## src/rtl/sram_fifo_scheduler.sv

```systemverilog
// Circular FIFO of spill words over one single-port SRAM bank; push and pop share the port by round-robin.
// Define SRAM_FIFO_PREFETCH_EN for a first-word-fall-through output (output register plus 2-deep skid).
module sram_fifo_scheduler #(
  parameter int WORD     = 256,
  parameter int ADDR_LOG = 10
) (
  input  logic                clk,
  input  logic                rst_n,
  input  logic                i_init,
  input  logic                i_push,
  input  logic [WORD-1:0]     i_push_data,
  output logic                o_push_ready,
  input  logic                i_pop,
  output logic                o_pop_ready,
  output logic [WORD-1:0]     o_pop_data,
  output logic                o_pop_valid,
  output logic                o_sram_CEN,
  output logic                o_sram_WEN,
  output logic [ADDR_LOG-1:0] o_sram_A,
  output logic [WORD-1:0]     o_sram_D,
  input  logic [WORD-1:0]     i_sram_Q,
  output logic [ADDR_LOG:0]   o_count,
  output logic                o_full,
  output logic                o_empty,
  output logic                o_busy,
  output logic [1:0]          o_state
);
  localparam int CW = ADDR_LOG + 1;
  localparam logic [CW-1:0] DEPTH = {1'b1, {ADDR_LOG{1'b0}}};

  typedef enum logic [1:0] {S_IDLE = 2'd0, S_ACTIVE = 2'd1, S_INIT = 2'd2} state_t;

  state_t              state_q;
  logic [ADDR_LOG-1:0] wr_ptr_q, rd_ptr_q, a_q;
  logic [CW-1:0]       count_q, count_d;
  logic [WORD-1:0]     d_q;
  logic                cen_q, wen_q, last_pop_q;
  logic                blk, push_want, rd_want, push_gnt, rd_gnt, rd_access;

  // Handshake: a push (pop) transfers in any cycle where i_push && o_push_ready (i_pop && o_pop_ready);
  // ready is the combinational grant and may be high with no request, which then transfers nothing.
  assign blk          = i_init || (state_q == S_INIT);
  assign rd_access    = !cen_q && wen_q;
  assign o_full       = (count_q == DEPTH);
  assign o_empty      = (count_q == '0);
  assign push_want    = i_push && !o_full && !blk;
  assign push_gnt     = push_want && (!rd_want || last_pop_q);
  assign rd_gnt       = rd_want && (!push_want || !last_pop_q);
  assign o_push_ready = !blk && !o_full && !rd_gnt;

  assign o_sram_CEN = cen_q;
  assign o_sram_WEN = wen_q;
  assign o_sram_A   = a_q;
  assign o_sram_D   = d_q;
  assign o_count    = count_q;
  assign o_state    = state_q;

`ifdef SRAM_FIFO_PREFETCH_EN
  logic [CW-1:0]   mem_cnt_q;
  logic [WORD-1:0] fb_q [3];
  logic [1:0]      fb_hd_q, fb_tl_q, fb_cnt_q;
  logic            cap_q, consume, room;

  // Every read already issued or returning owns a slot, so the 3-entry buffer can never overflow.
  assign room        = ({1'b0, fb_cnt_q} + {2'b00, cap_q} + {2'b00, rd_access}) < 3'd3;
  assign rd_want     = (mem_cnt_q != '0) && room && !blk;
  assign o_pop_valid = (fb_cnt_q != 2'd0);
  assign o_pop_ready = o_pop_valid;
  assign consume     = i_pop && o_pop_valid && !i_init;
  assign o_pop_data  = o_pop_valid ? fb_q[fb_hd_q] : '0;
  assign o_busy      = (state_q == S_INIT) || !cen_q || cap_q;
  assign count_d     = count_q + CW'(push_gnt) - CW'(consume);

  always_ff @(posedge clk or negedge rst_n) begin
    if (!rst_n) begin
      mem_cnt_q <= '0;
      fb_hd_q   <= 2'd0;
      fb_tl_q   <= 2'd0;
      fb_cnt_q  <= 2'd0;
      cap_q     <= 1'b0;
    end else if (i_init) begin
      mem_cnt_q <= '0;
      fb_hd_q   <= 2'd0;
      fb_tl_q   <= 2'd0;
      fb_cnt_q  <= 2'd0;
      cap_q     <= 1'b0;
    end else begin
      mem_cnt_q <= mem_cnt_q + CW'(push_gnt) - CW'(rd_gnt);
      cap_q     <= rd_access;
      if (cap_q) fb_tl_q <= (fb_tl_q == 2'd2) ? 2'd0 : fb_tl_q + 2'd1;
      if (consume) fb_hd_q <= (fb_hd_q == 2'd2) ? 2'd0 : fb_hd_q + 2'd1;
      fb_cnt_q <= fb_cnt_q + {1'b0, cap_q} - {1'b0, consume};
    end
  end

  always_ff @(posedge clk) begin
    if (cap_q) fb_q[fb_tl_q] <= i_sram_Q;
  end
`else
  logic pop_valid_q;

  assign rd_want     = i_pop && !o_empty && !blk;
  assign o_pop_ready = !blk && !o_empty && !push_gnt;
  assign o_pop_valid = pop_valid_q;
  // The macro drives Q in the cycle after its access; pass it through only while the pulse is up.
  assign o_pop_data  = pop_valid_q ? i_sram_Q : '0;
  assign o_busy      = (state_q == S_INIT) || !cen_q;
  assign count_d     = count_q + CW'(push_gnt) - CW'(rd_gnt);

  always_ff @(posedge clk or negedge rst_n) begin
    if (!rst_n) pop_valid_q <= 1'b0;
    else        pop_valid_q <= rd_access && !i_init;
  end
`endif

  always_ff @(posedge clk or negedge rst_n) begin
    if (!rst_n) begin
      state_q    <= S_IDLE;
      wr_ptr_q   <= '0;
      rd_ptr_q   <= '0;
      count_q    <= '0;
      cen_q      <= 1'b1;
      wen_q      <= 1'b1;
      a_q        <= '0;
      d_q        <= '0;
      last_pop_q <= 1'b1;
    end else if (i_init) begin
      state_q  <= S_INIT;
      wr_ptr_q <= '0;
      rd_ptr_q <= '0;
      count_q  <= '0;
      cen_q    <= 1'b1;
    end else begin
      count_q <= count_d;
      cen_q   <= !(push_gnt || rd_gnt);
      if (push_gnt) begin
        wen_q      <= 1'b0;
        a_q        <= wr_ptr_q;
        d_q        <= i_push_data;
        wr_ptr_q   <= wr_ptr_q + ADDR_LOG'(1);
        last_pop_q <= 1'b0;
      end else if (rd_gnt) begin
        wen_q      <= 1'b1;
        a_q        <= rd_ptr_q;
        rd_ptr_q   <= rd_ptr_q + ADDR_LOG'(1);
        last_pop_q <= 1'b1;
      end
      case (state_q)
        S_INIT:   state_q <= S_IDLE;
        S_IDLE:   if (push_gnt || rd_gnt) state_q <= S_ACTIVE;
        S_ACTIVE: if (count_q == '0 && cen_q && !(push_gnt || rd_gnt)) state_q <= S_IDLE;
        default:  state_q <= S_IDLE;
      endcase
    end
  end
endmodule

```

## config.mk

```make
export PLATFORM = asap7
export DESIGN_NAME = sram_fifo_scheduler
export DESIGN_NICKNAME = d
export VERILOG_FILES = /design/src/rtl/sram_fifo_scheduler.sv
export SDC_FILE = /design/constraint.sdc
export NUM_CORES = 1
export LEC_CHECK = 0
export ABC_AREA = 0
export BUFFER_PORTS_ARGS = -buffer_cell BUFx3_ASAP7_75t_R
export CAP_MARGIN = 30
export CORE_AREA = 1 1 35.4 35.6
export CORNER = TC
export CTS_BUF_LIST = BUFx8_ASAP7_75t_R
export DETAILED_ROUTE_END_ITERATION = 10
export DIE_AREA = 0 0 36.4 36.6
export RECOVER_POWER = 25
export REMOVE_ABC_BUFFERS = 1
export SKIP_LAST_GASP = 1
export SLEW_MARGIN = 20
export SYNTH_ARGS = -nofsm -noshare
export SYNTH_HDL_FRONTEND = slang
export SYNTH_SLANG_ARGS = --single-unit
```

## constraint.sdc

```tcl
# times in ps, capacitances in fF
create_clock -name clk -period 630 [get_ports clk]
set_input_delay 31.5 -clock clk [delete_from_list [all_inputs] [get_ports clk]]
set_output_delay 31.5 -clock clk [all_outputs]
set_load 2 [all_outputs]
```

== Yosys cells after proc, flatten, opt, wreduce, memory -nomap -nowiden ==
Index checks and enable logic that the tools add are counted.
Widths: inputs -> output; s select.
Word-level totals
  bits in registers: 302
  output and inout bits: 543
  word-level logic and storage cells: 75
Cells by class
  $add $sub $neg: 4
  equality and inequality tests: 6
  muxes and demuxes: 16
  bitwise gates (word level): 1
  reductions and logical operators: 39
Operators with widths (number)
  $mux 256: 1
  $mux 10: 7
  $add 10x1->10 const B: 2
  $logic_and 1x1->1: 14
  $add 11x1->11: 1
  $eq 11x11->1 const B: 1
  $logic_not 1->1: 11
  $logic_not 11->1: 1
  $mux 11: 1
  $sub 11x1->11: 1
  $reduce_and 2->1: 4
  $mux 2: 3
  $ne 3x3->1 const B: 2
  $reduce_bool 2->1: 3
  $logic_or 1x1->1: 5
  $pmux 2 s2: 1
  $mux 1: 3
  $eq 2x1->1 const B: 1
  $eq 2x2->1 const B: 1
  $logic_not 2->1: 1
  $ne 2x2->1 const B: 1
  $not 1->1: 1

== Longest topological paths before layout ==
Gate-level depths: netlist of run 1.
  depth after elaboration: 13
  gate-level depth with buffers: 15
  gate-level depth less buffers: 12

== Least setup slack after synthesis of run 1 ==
OpenSTA, ideal clock, no wires.
  path type: register -> register
  start point: register count_q[7] (netlist: o_count[7])
  end point: register count_q[10] (netlist: o_count[10])
  setup time: 18.8 ps
  arrival time: 486.1 ps
  data required time: 611.2 ps
  slack: 125.2 ps
  cell stages (with the launch flop): 16
  buffers on the path: 4
  path through: DFFASRHQNx1 BUFx12f AND4x2 AND5x1 BUFx6f OR2x6 BUFx2 BUFx2 AO21x1 FAx1 INVx1 OR3x1 OR5x1 OA21x2 XNOR2x2 AND2x2
On the way
  elaborated cells between the ends (all ways): 17
RTL lines
  start: declaration: RTL line 35  | logic [CW-1:0] count_q, count_d;
  start signal: assignment: RTL line 134  | count_q <= count_d;
  $eq 11x11->1 (*): RTL line 44  | assign o_full = (count_q == DEPTH);
  net o_full: RTL line 23  | output logic o_full,
  $logic_not 1->1 (*): RTL line 46  | assign push_want = i_push && !o_full && !blk;
  $logic_and 1x1->1 (*) (2 in a row): RTL line 46
  branches (longest 3 deep; another with $add 11x1->11)
  $sub 11x1->11 (*): RTL line 108  | assign count_d = count_q + CW'(push_gnt) - CW'(rd_gnt);
  $mux 11 (*): RTL line 127  | end else if (i_init) begin
Mark *: on every way through the listed nets, which the timed path passes.
A chain may end at the register's enable or synchronous reset.

== Worst setup path after layout of run 1 ==
  start point: register count_q[4] (netlist: o_count[4])
  end point: register count_q[10] (netlist: o_count[10])
On the way
  longest elaborated chain between the ends: 10
  elaborated cells between the ends (all ways): 17
RTL lines
  $logic_not 11->1: RTL line 45  | assign o_empty = (count_q == '0);
  $logic_not 1->1: RTL line 102  | assign rd_want = i_pop && !o_empty && !blk;
  $logic_and 1x1->1 (2 in a row): RTL line 102
  $logic_not 1->1: RTL line 47  | assign push_gnt = push_want && (!rd_want || last_pop_q);
  $logic_or 1x1->1: RTL line 47
  $logic_and 1x1->1: RTL line 47
  $add 11x1->11: RTL line 108
  $sub 11x1->11 (*): RTL line 108
  $mux 11 (*): RTL line 127
Mark *: on every way between the ends. The rest lies on a longest branch, timed or not.

==> results of run 1 <==
==> cell usage in the layout (no fill, tap or decap), drive strengths merged, types with 7 or more instances in the layout <==
master	count
BUF	1672
AND2	528
INV	323
DFFASRHQN	302
TIEHI	302
AO21	264
AND3	20
OR3	16
AOI21	14
OA21	10
AO32	10
XNOR2	9
OR4	9
OAI21	8
AND4	8
NAND2	7
==> critical path, delay by kind of cell, from the launching register on <==
kind / cells / cell delay [ps]
AND/OR/NAND/NOR: 7 / 296
flip-flops: 1 / 91
adder cells (fa/ha/maj): 1 / 43
buffers and inverters: 1 / 35
XOR/XNOR: 1 / 28
AO/OA/AOI/OAI: 1 / 21
==> stage by stage <==
stage	std cells	utilization
2_1_floorplan	1836	-
3_3_place_gp	3237	0.282
3_5_place_dp	3237	0.282
4_1_cts	3855	0.324
5_1_grt	3857	0.324
6_report	3857	0.324
==> cell families (layout without fill, tap and decap cells) <==
family / count (synthesis) / count (layout) / synth area share
adders and majority gates: 1 / 1 / 0.000918
xor gates and xnor gates: 14 / 14 / 0.0101
and+or+nand+nor: 610 / 610 / 0.246
DFF: 302 / 302 / 0.515
buffers and inverters: 394 / 1995 / 0.0953
other: 1 / 302 / 0.000197
AOI/OAI and AO/OA: 315 / 315 / 0.133
==> synth_stat cells, drive strengths merged, types with 2 or more instances <==
cell type    n
AND5         3
OR2          5
OR4          9
AND4         8
AND3        20
XOR2         5
AND2       528
OR3         16
XNOR2        9
NAND2        7
AO21       264
OR5          5
NOR2         4
AO211        2
INV        292
AO32        10
AO31         2
BUF        102
AOI211       2
AOI21       14
DFFASRHQN  302
OAI21        8
OA21        10
NOR3         4
==> routing by layer <==
layer | global-route usage | up-vias | share of wire | wire (um)
M1 | - | 8425 | - | -
M3 | 0.189 | 2017 | 0.41 | 5040
M6 | 0.00314 | 8 | 0.0032 | 39
M4 | 0.0818 | 700 | 0.17 | 2090
M5 | 0.0878 | 22 | 0.14 | 1730
M2 | 0.167 | 12300 | 0.27 | 3260
M7 | 0 | - | 0.00025 | 3
==> power by group <==
| part | internal (uW) | switching (uW) | leakage, uW |
|---|---|---|---|
| clock network | 253 | 233 | 0.0123 |
| registers | 772 | 75.3 | 0.0505 |
| logic | 635 | 611 | 0.291 |
| total | 1660 | 919 | 0.354 |
==> registers in the layout (all words and copies together), names as in the netlist <==
register	cells
o_sram_D	256
o_sram_CEN	1
o_sram_A	10
last_pop_q	1
wr_ptr_q	10
rd_ptr_q	10
o_count	11
o_pop_valid	1
o_state	2
==> worst paths after layout <==
path                                         startpoint                   endpoint  slack (ps)  cells after the start
worst min-delay path                   i_push_data[214]  o_sram_D[214]$_DFFE_PN0P_          10                      5
min in group asynchronous                         rst_n  o_sram_D[126]$_DFFE_PN0P_          50                      4
max in group asynchronous                         rst_n  o_sram_D[140]$_DFFE_PN0P_         452                      4
worst min register to register  wr_ptr_q[5]$_DFFE_PN0P_    o_sram_A[5]$_DFFE_PN0P_          62                      1
worst max-delay path               o_count[4]$_DFF_PN0_      o_count[10]$_DFF_PN0_          92                     11
worst max register to register     o_count[4]$_DFF_PN0_      o_count[10]$_DFF_PN0_          92                     11
==> area by class of cell <==
cell class / instances / area (sq um) / area share
clock buffer: 45 / 7.87 / 0.0206
clock inverter: 31 / 1.76 / 0.00462
inverter: 292 / 12.8 / 0.0337
multi-input combinational: 940 / 86.7 / 0.227
sequential: 302 / 114 / 0.300
tap: 318 / 9.27 / 0.0243
tie: 302 / 13.2 / 0.0346
timing repair buffer: 1627 / 136 / 0.355
==> impl_metrics.toml, run 1 <==
[detailed_routing]
drt_iter0_drc = 348
totalWireLength_um = 12200
first_pass_iters = 5
ant_nets = 0
post_drt_wl_per_cell_um = 3.15
drc = 0
via_count = 23500
post_drt_via_cell_ratio = 6.10

[pwr]
power_uw = 2580
power.density_nw_per_um2 = 6760
p_leak_uw = 0.354
ir_worst_vdd_mv = 1.71

[floorplan]
die_y_um = 36.6
initial_core_util = 0.189
num_rows = 127
die_w_um = 36.4
core_sq_um = 1180
ioPinCount = 1060
die-area_sq_um = 1330

[worst_setup_path]
end_kind = "flip-flop"
cp.required_ps = 701
startpoint_type = "flip-flop"
cp.arrival_ps = 608
max_stage_delay_ps = 91
crit_slowest_cell = "DFFASRHQNx1"
crit_chain = "AND4x2 -> AND5x1 -> OR3x1 -> AND2x2 -> FAx1 -> INVx1 -> OR3x1 -> OR5x1 -> OA21x2 -> XNOR2x2 -> AND2x2"
worstPathMaxFanout = 14
crit_type = "flip-flop to flip-flop"

[min_path]
hp-class = "input port to flip-flop"

[timing]
worst_clock_skew_ps = 6.95
setup_slack_ps = 92.5
max_clock_freq_mhz = 1860
report.final.slew_viol_count = 74
whs_ps = 9.94
fin_crit_ps = 538
period_share = 0.853
slew_headroom = -0.169
hold_viol = 0
tightest_slew_ps = 374
setup-violations-final = 0
rsz0062_at_grt = "no"
final.setup.tns_ps = 0

[cells_and_area]
post-route-cell-area_sq_um = 382
drive_above_1_share = 0.639
fin_nets = 4025
antennaDiodeCount = 0
n_fill_cell = 5538
area_growth_pct = 71.6

[logic_synthesis]
synth_seq_area_share = 0.515
postSynthAreaPerCell_sq_um = 0.136
synth_area_leaders = "DFFASRHQNx1, AND2x2, AO21x1"
post_synth_inst_count = 1637
ys_ff_latch = 302
ys.warnings.count = 1
netlist.area_leader.share = 0.515
synth_cell_types = 43
netlist_area_sq_um = 222
synthArstFlopShare = 1.00
synth_area_leader_cell = "DFFASRHQNx1"
ys.flop_type = "DFFASRHQNx1"

[placed_design]
portBuffers = 1059
hpwl_um = 9930
place_area_sq_um = 332
place_congestion = 0.678
pre_cts_slack_ps = 100

[clock_tree]
postCtsHoldBufs = 542
cts_tree = "done"
cts_root_buf = "BUFx8"
htreeDepth = 2
clk_latency_ps = 90
postCtsSetupBuffers = 0
clockBufferDepth = 3
path_clk_slew_ps = 16
cts-buffers-inserted = 42
clock_sinks = 302

[run]
maxCapViolCount = 0

[grt]
grt_pass1_wl_um = 16100
track_usage = 0.105
grt_overflow = 0
grt_max_degree = 131
grt_pass1_vias = 22000

[outcome]
violations = "slew limit"
status = "finished, violations left"
Power figures use the tool's default switching activity.
==> run 2, diff against run 1 <==
- CTS_CLUSTER_DIAMETER: not set -> 50
- clock period: 630 -> 564 ps (I/O delays scaled with it)
==> run 2 against run 1 <==
Net effect: the run now ends clean; utilization rose by 0.88 points; clock power is 15% higher; die area stayed put; critical path type unchanged; critical endpoint is now o_sram_D[137]$_DFFE_PN0P_; largest cell class unchanged.
==> impl_metrics.toml, run 2 (synthesis results as in run 1) <==
[min_path]
min_delay_path_depth = 5
hp-start = "i_push_data[119]"
hp-class = "input port to flip-flop"
holdPathEnd = "o_sram_D[119]$_DFFE_PN0P_"

[worst_setup_path]
startpoint_type = "flip-flop"
worstPathMaxFanout = 82
r2r_slack_ps = 46
crit_type = "flip-flop to flip-flop"
r2r_end = "o_sram_D[137]$_DFFE_PN0P_"
worstReg2RegStart = "o_count[6]$_DFF_PN0_"
end_kind = "flip-flop"
rr_worst_depth = 9
cp.arrival_ps = 599
cp.required_ps = 645

[floorplan]
ioPinCount = 1060
die-area_sq_um = 1330
num_rows = 127
die_w_um = 36.4
initial_core_util = 0.189
die_y_um = 36.6
core_sq_um = 1180

[clock_tree]
clockBufferDepth = 3
cts_tree = "done"
cts-buffers-inserted = 43
htreeDepth = 2
path_clk_slew_ps = 15
clock_sinks = 302
cts_root_buf = "BUFx8"
clk_latency_ps = 91

[timing]
slew_headroom = 0.123
report.final.slew_viol_count = 0
period_share = 0.918
hold_viol = 0
max_clock_freq_mhz = 1930
tightest_slew_ps = 281
fin_crit_ps = 518
rsz0062_at_grt = "no"
whs_ps = 9.67
worst_clock_skew_ps = 8.00
setup-violations-final = 0

[cells_and_area]
utilization = 0.333
area_growth_pct = 76.3
mostFrequentLayoutCells = "BUFx3, BUFx2, AND2x2, INVx1"
largest_reg_flops = 256
final_common_cell = "BUFx3"
post-route-cell-area_sq_um = 392
antennaDiodeCount = 0
fin_nets = 4167
drive_above_1_share = 0.653

[detailed_routing]
totalWireLength_um = 12200
first_pass_iters = 4
post_drt_wl_per_cell_um = 3.05
drc = 0
post_drt_via_cell_ratio = 5.96
via_count = 23800
drt_iter0_drc = 388
ant_nets = 0

[pwr]
ir_worst_vdd_mv = 2.14
power.density_nw_per_um2 = 7440
p_leak_uw = 0.370

[grt]
m4_usage = 0.0794
track_usage = 0.107
grt_max_degree = 83
grt_pass1_vias = 22600
grt_pass1_wl_um = 16400
busiest_layer = "M3"
grtUsagem2 = 0.169
grt_use_m3 = 0.196
grt_overflow = 0

[run]
maxCapViolCount = 0

[placed_design]
place_congestion = 0.679
hpwl_um = 9990
place_area_sq_um = 333
portBuffers = 1059

[outcome]
status = "finished, final reports clean"
[run 2: worst max-delay path by stage]
stage,from,end,cells after the start
3_5_place_dp,o_count[8]$_DFF_PN0_,o_count[10]$_DFF_PN0_,12
3_3_place_gp,o_count[8]$_DFF_PN0_,o_count[10]$_DFF_PN0_,12
6_report,o_count[6]$_DFF_PN0_,o_sram_D[137]$_DFFE_PN0P_,9
5_1_grt,o_count[6]$_DFF_PN0_,o_pop_ready,8
2_1_floorplan,o_count[4]$_DFF_PN0_,wr_ptr_q[2]$_DFFE_PN0P_,5
4_1_cts,o_count[6]$_DFF_PN0_,o_pop_ready,8
[run 2: what timing repair did]
| item | CTS | global route |
|---|---|---|
| hold endpoints to repair | 318 | 3 |
| setup buffers | 0 | 2 |
| endpoints found under the setup margin | 0 | 1 |
| hold buffers | 667 | 3 |
[run 2: area by class of cell]
class                   count  area (sq um)
flip-flops and latches    302           114
well taps                 318          9.27
tie cells                 302          13.2
inverters                 292          12.8
multi-input cells         940          86.7
fillers                  5470           786
repair buffers           1768           145
clock buffers              48          8.40
clock inverters            30          1.78
[run 2: report_power, final]
| part | total, uW | switching [uW] | internal [uW] |
|---|---|---|---|
| logic | 1420 | 694 | 723 |
| registers | 940 | 77.8 | 862 |
| clock network | 561 | 260 | 301 |
| total | 2920 | 1030 | 1890 |
[run 2: critical path: stages, from the launching register on]
cell and delay, ps:
DFFASRHQNx1 82, AND4x2 51, AND5x1 48, BUFx3 30, OR2x6 36, NOR2x2 32
BUFx10 44, AND2x2 58, BUFx2 20, AO21x1 22
[run 2: metal layers]
metal	wire length (um)	vias up	part of all wire
M5	1720	26	0.14
M7	1	-	0.000082
M6	46	8	0.0038
M3	5170	2107	0.42
M1	-	8710	-
M2	3200	12300	0.26
M4	2080	685	0.17
[run 2: per-stage QoR]
stage / instances / total power, uW / setup WS, ps / setup TNS (ps)
final: 4000 / 2920 / 46.2 / 0
after global routing: 4000 / 3030 / 22.6 / 0
after CTS: 3995 / 2940 / 0.922 / 0
after detailed placement: 3250 / 2290 / 63.5 / 0
after global placement: 3250 / 2290 / 60.3 / 0
after floorplan: 1836 / 1660 / -121 / -53112
==> run 3, diff against run 2 <==
- CORE_AREA: 1 1 35.4 35.6 -> 1.2 1.2 35.6 35.8
- DIE_AREA: 0 0 36.4 36.6 -> 0 0 36.8 37
==> run 3 against run 2 <==
Net effect: wire length down 3.9%; global-route usage down 0.72 points; power up 0.59%; flip-flop and latch count unchanged; die area up 2.2%; clock skew down 1.3 ps; critical endpoint is now o_sram_D[165]$_DFFE_PN0P_; cell area down 1.5%; the run now ends with slew limit unresolved; final cell count down 2.2%; non-clock buffer count down 86; via count up 0.17%; register-to-register slack better by 9 ps.
==> impl_metrics.toml, run 3 (synthesis results as in run 1) <==
[worst_setup_path]
rr_worst_depth = 10
end_kind = "flip-flop"
worstSetupEndpoint = "o_sram_D[165]$_DFFE_PN0P_"
r2r_slack_ps = 55
cp.required_ps = 645
crit_start = "o_count[6]$_DFF_PN0_"
r2r_end = "o_sram_D[165]$_DFFE_PN0P_"
crit_type = "flip-flop to flip-flop"
worstReg2RegStart = "o_count[6]$_DFF_PN0_"
cp.arrival_ps = 590
worstPathMaxFanout = 64
startpoint_type = "flip-flop"

[clock_tree]
cts-buffers-inserted = 42
cts_tree = "done"
clockBufferDepth = 3
path_clk_slew_ps = 15
cts_root_buf = "BUFx8"
postCtsHoldBufs = 594
clk_latency_ps = 88
clock_sinks = 302
htreeDepth = 2
postCtsSetupBuffers = 0

[timing]
setup_slack_ps = 54.8
period_share = 0.903
slew_headroom = -0.0676
final.setup.tns_ps = 0
report.final.slew_viol_count = 58
setup-violations-final = 0
tightest_slew_ps = 342
worst_clock_skew_ps = 6.71
hold_viol = 0
rsz0062_at_grt = "no"
fin_crit_ps = 509
max_clock_freq_mhz = 1960

[grt]
grt_use_m3 = 0.188
grt_pass1_wl_um = 15800
grtUsagem2 = 0.164
m4_usage = 0.0723
grt_overflow = 0
track_usage = 0.0995
grt_pass1_vias = 22500
grt_max_degree = 105
busiest_layer = "M3"

[min_path]
min_delay_path_depth = 5
hp-class = "input port to flip-flop"

[floorplan]
ioPinCount = 1060
core_sq_um = 1180
die-area_sq_um = 1360
die_w_um = 36.8
die_y_um = 37
num_rows = 127
initial_core_util = 0.189

[detailed_routing]
post_drt_via_cell_ratio = 6.10
post_drt_wl_per_cell_um = 3.00
totalWireLength_um = 11700
ant_nets = 0
drc = 0
drt_iter0_drc = 416
first_pass_iters = 4
via_count = 23900

[pwr]
power.density_nw_per_um2 = 7600
ir_worst_vdd_mv = 2.11
power_uw = 2940
p_leak_uw = 0.361

[placed_design]
place_area_sq_um = 332
hpwl_um = 9460
place_congestion = 0.673
pre_cts_slack_ps = 65.8
portBuffers = 1059

[cells_and_area]
fin_nets = 4080
final_common_cell = "BUFx3"
post-route-cell-area_sq_um = 386
drive_above_1_share = 0.647
mostFrequentLayoutCells = "BUFx3, BUFx2, AND2x2, DFFASRHQNx1, TIEHIx1"
antennaDiodeCount = 0
largest_reg_flops = 256
area_growth_pct = 73.7

[outcome]
violations = "slew limit"
status = "finished, violations left"

[run]
maxCapViolCount = 0
-- run 3: final cells by class --
cell class / count / area (sq um)
inverters: 292 / 12.8
repair buffers: 1682 / 139
clock inverters: 22 / 1.31
multi-input cells: 940 / 86.7
fillers: 5397 / 791
clock buffers: 54 / 9.45
tie cells: 302 / 13.2
flip-flops and latches: 302 / 114
well taps: 318 / 9.27
-- run 3: through the flow --
| step | utilization | std cells | hold WS [ps] |
|---|---|---|---|
| after floorplan | - | 1836 | 1.53 |
| after global placement | 0.282 | 3240 | 35.1 |
| after detailed placement | 0.282 | 3240 | 35.7 |
| after CTS | 0.328 | 3910 | 0.0110 |
| after global routing | 0.328 | 3912 | 0.351 |
| final | 0.328 | 3912 | 8.99 |
-- run 3: power breakdown --
part           leakage [uW]  switching [uW]  internal [uW]  total, uW
Combinational         0.296             691            715       1410
Sequential           0.0505            78.5            862        941
Clock                0.0141             257            333        589
-- run 3: worst min path at each step --
stage	from	to	slack (ps)
after floorplan	rst_n	last_pop_q$_DFFE_PN1P_	2
after global placement	rst_n	o_sram_D[229]$_DFFE_PN0P_	35
after detailed placement	rst_n	o_sram_D[17]$_DFFE_PN0P_	36
after CTS	i_push_data[136]	o_sram_D[136]$_DFFE_PN0P_	0.01
after global routing	i_push_data[228]	o_sram_D[228]$_DFFE_PN0P_	0.4
final	i_push_data[228]	o_sram_D[228]$_DFFE_PN0P_	9
-- run 3: worst max-delay path: stages (launching register included) --
cell	delay, ps
DFFASRHQNx1	81
AND4x2	50
AND5x1	47
BUFx3	30
OR2x6	35
NOR2x2	30
BUFx6f	37
BUFx24	44
AND2x2	45
BUFx2	19
AO21x1	22
-- run 3: routing by layer --
metal / vias to the layer above / wire length (um) / part of all wire
M2: 12500 / 3230 / 0.28
M3: 2110 / 5070 / 0.43
M6: 2 / 0 / 0
M7: - / 2 / 0.00017
M5: 4 / 1490 / 0.13
M4: 697 / 1950 / 0.17
M1: 8536 / - / -
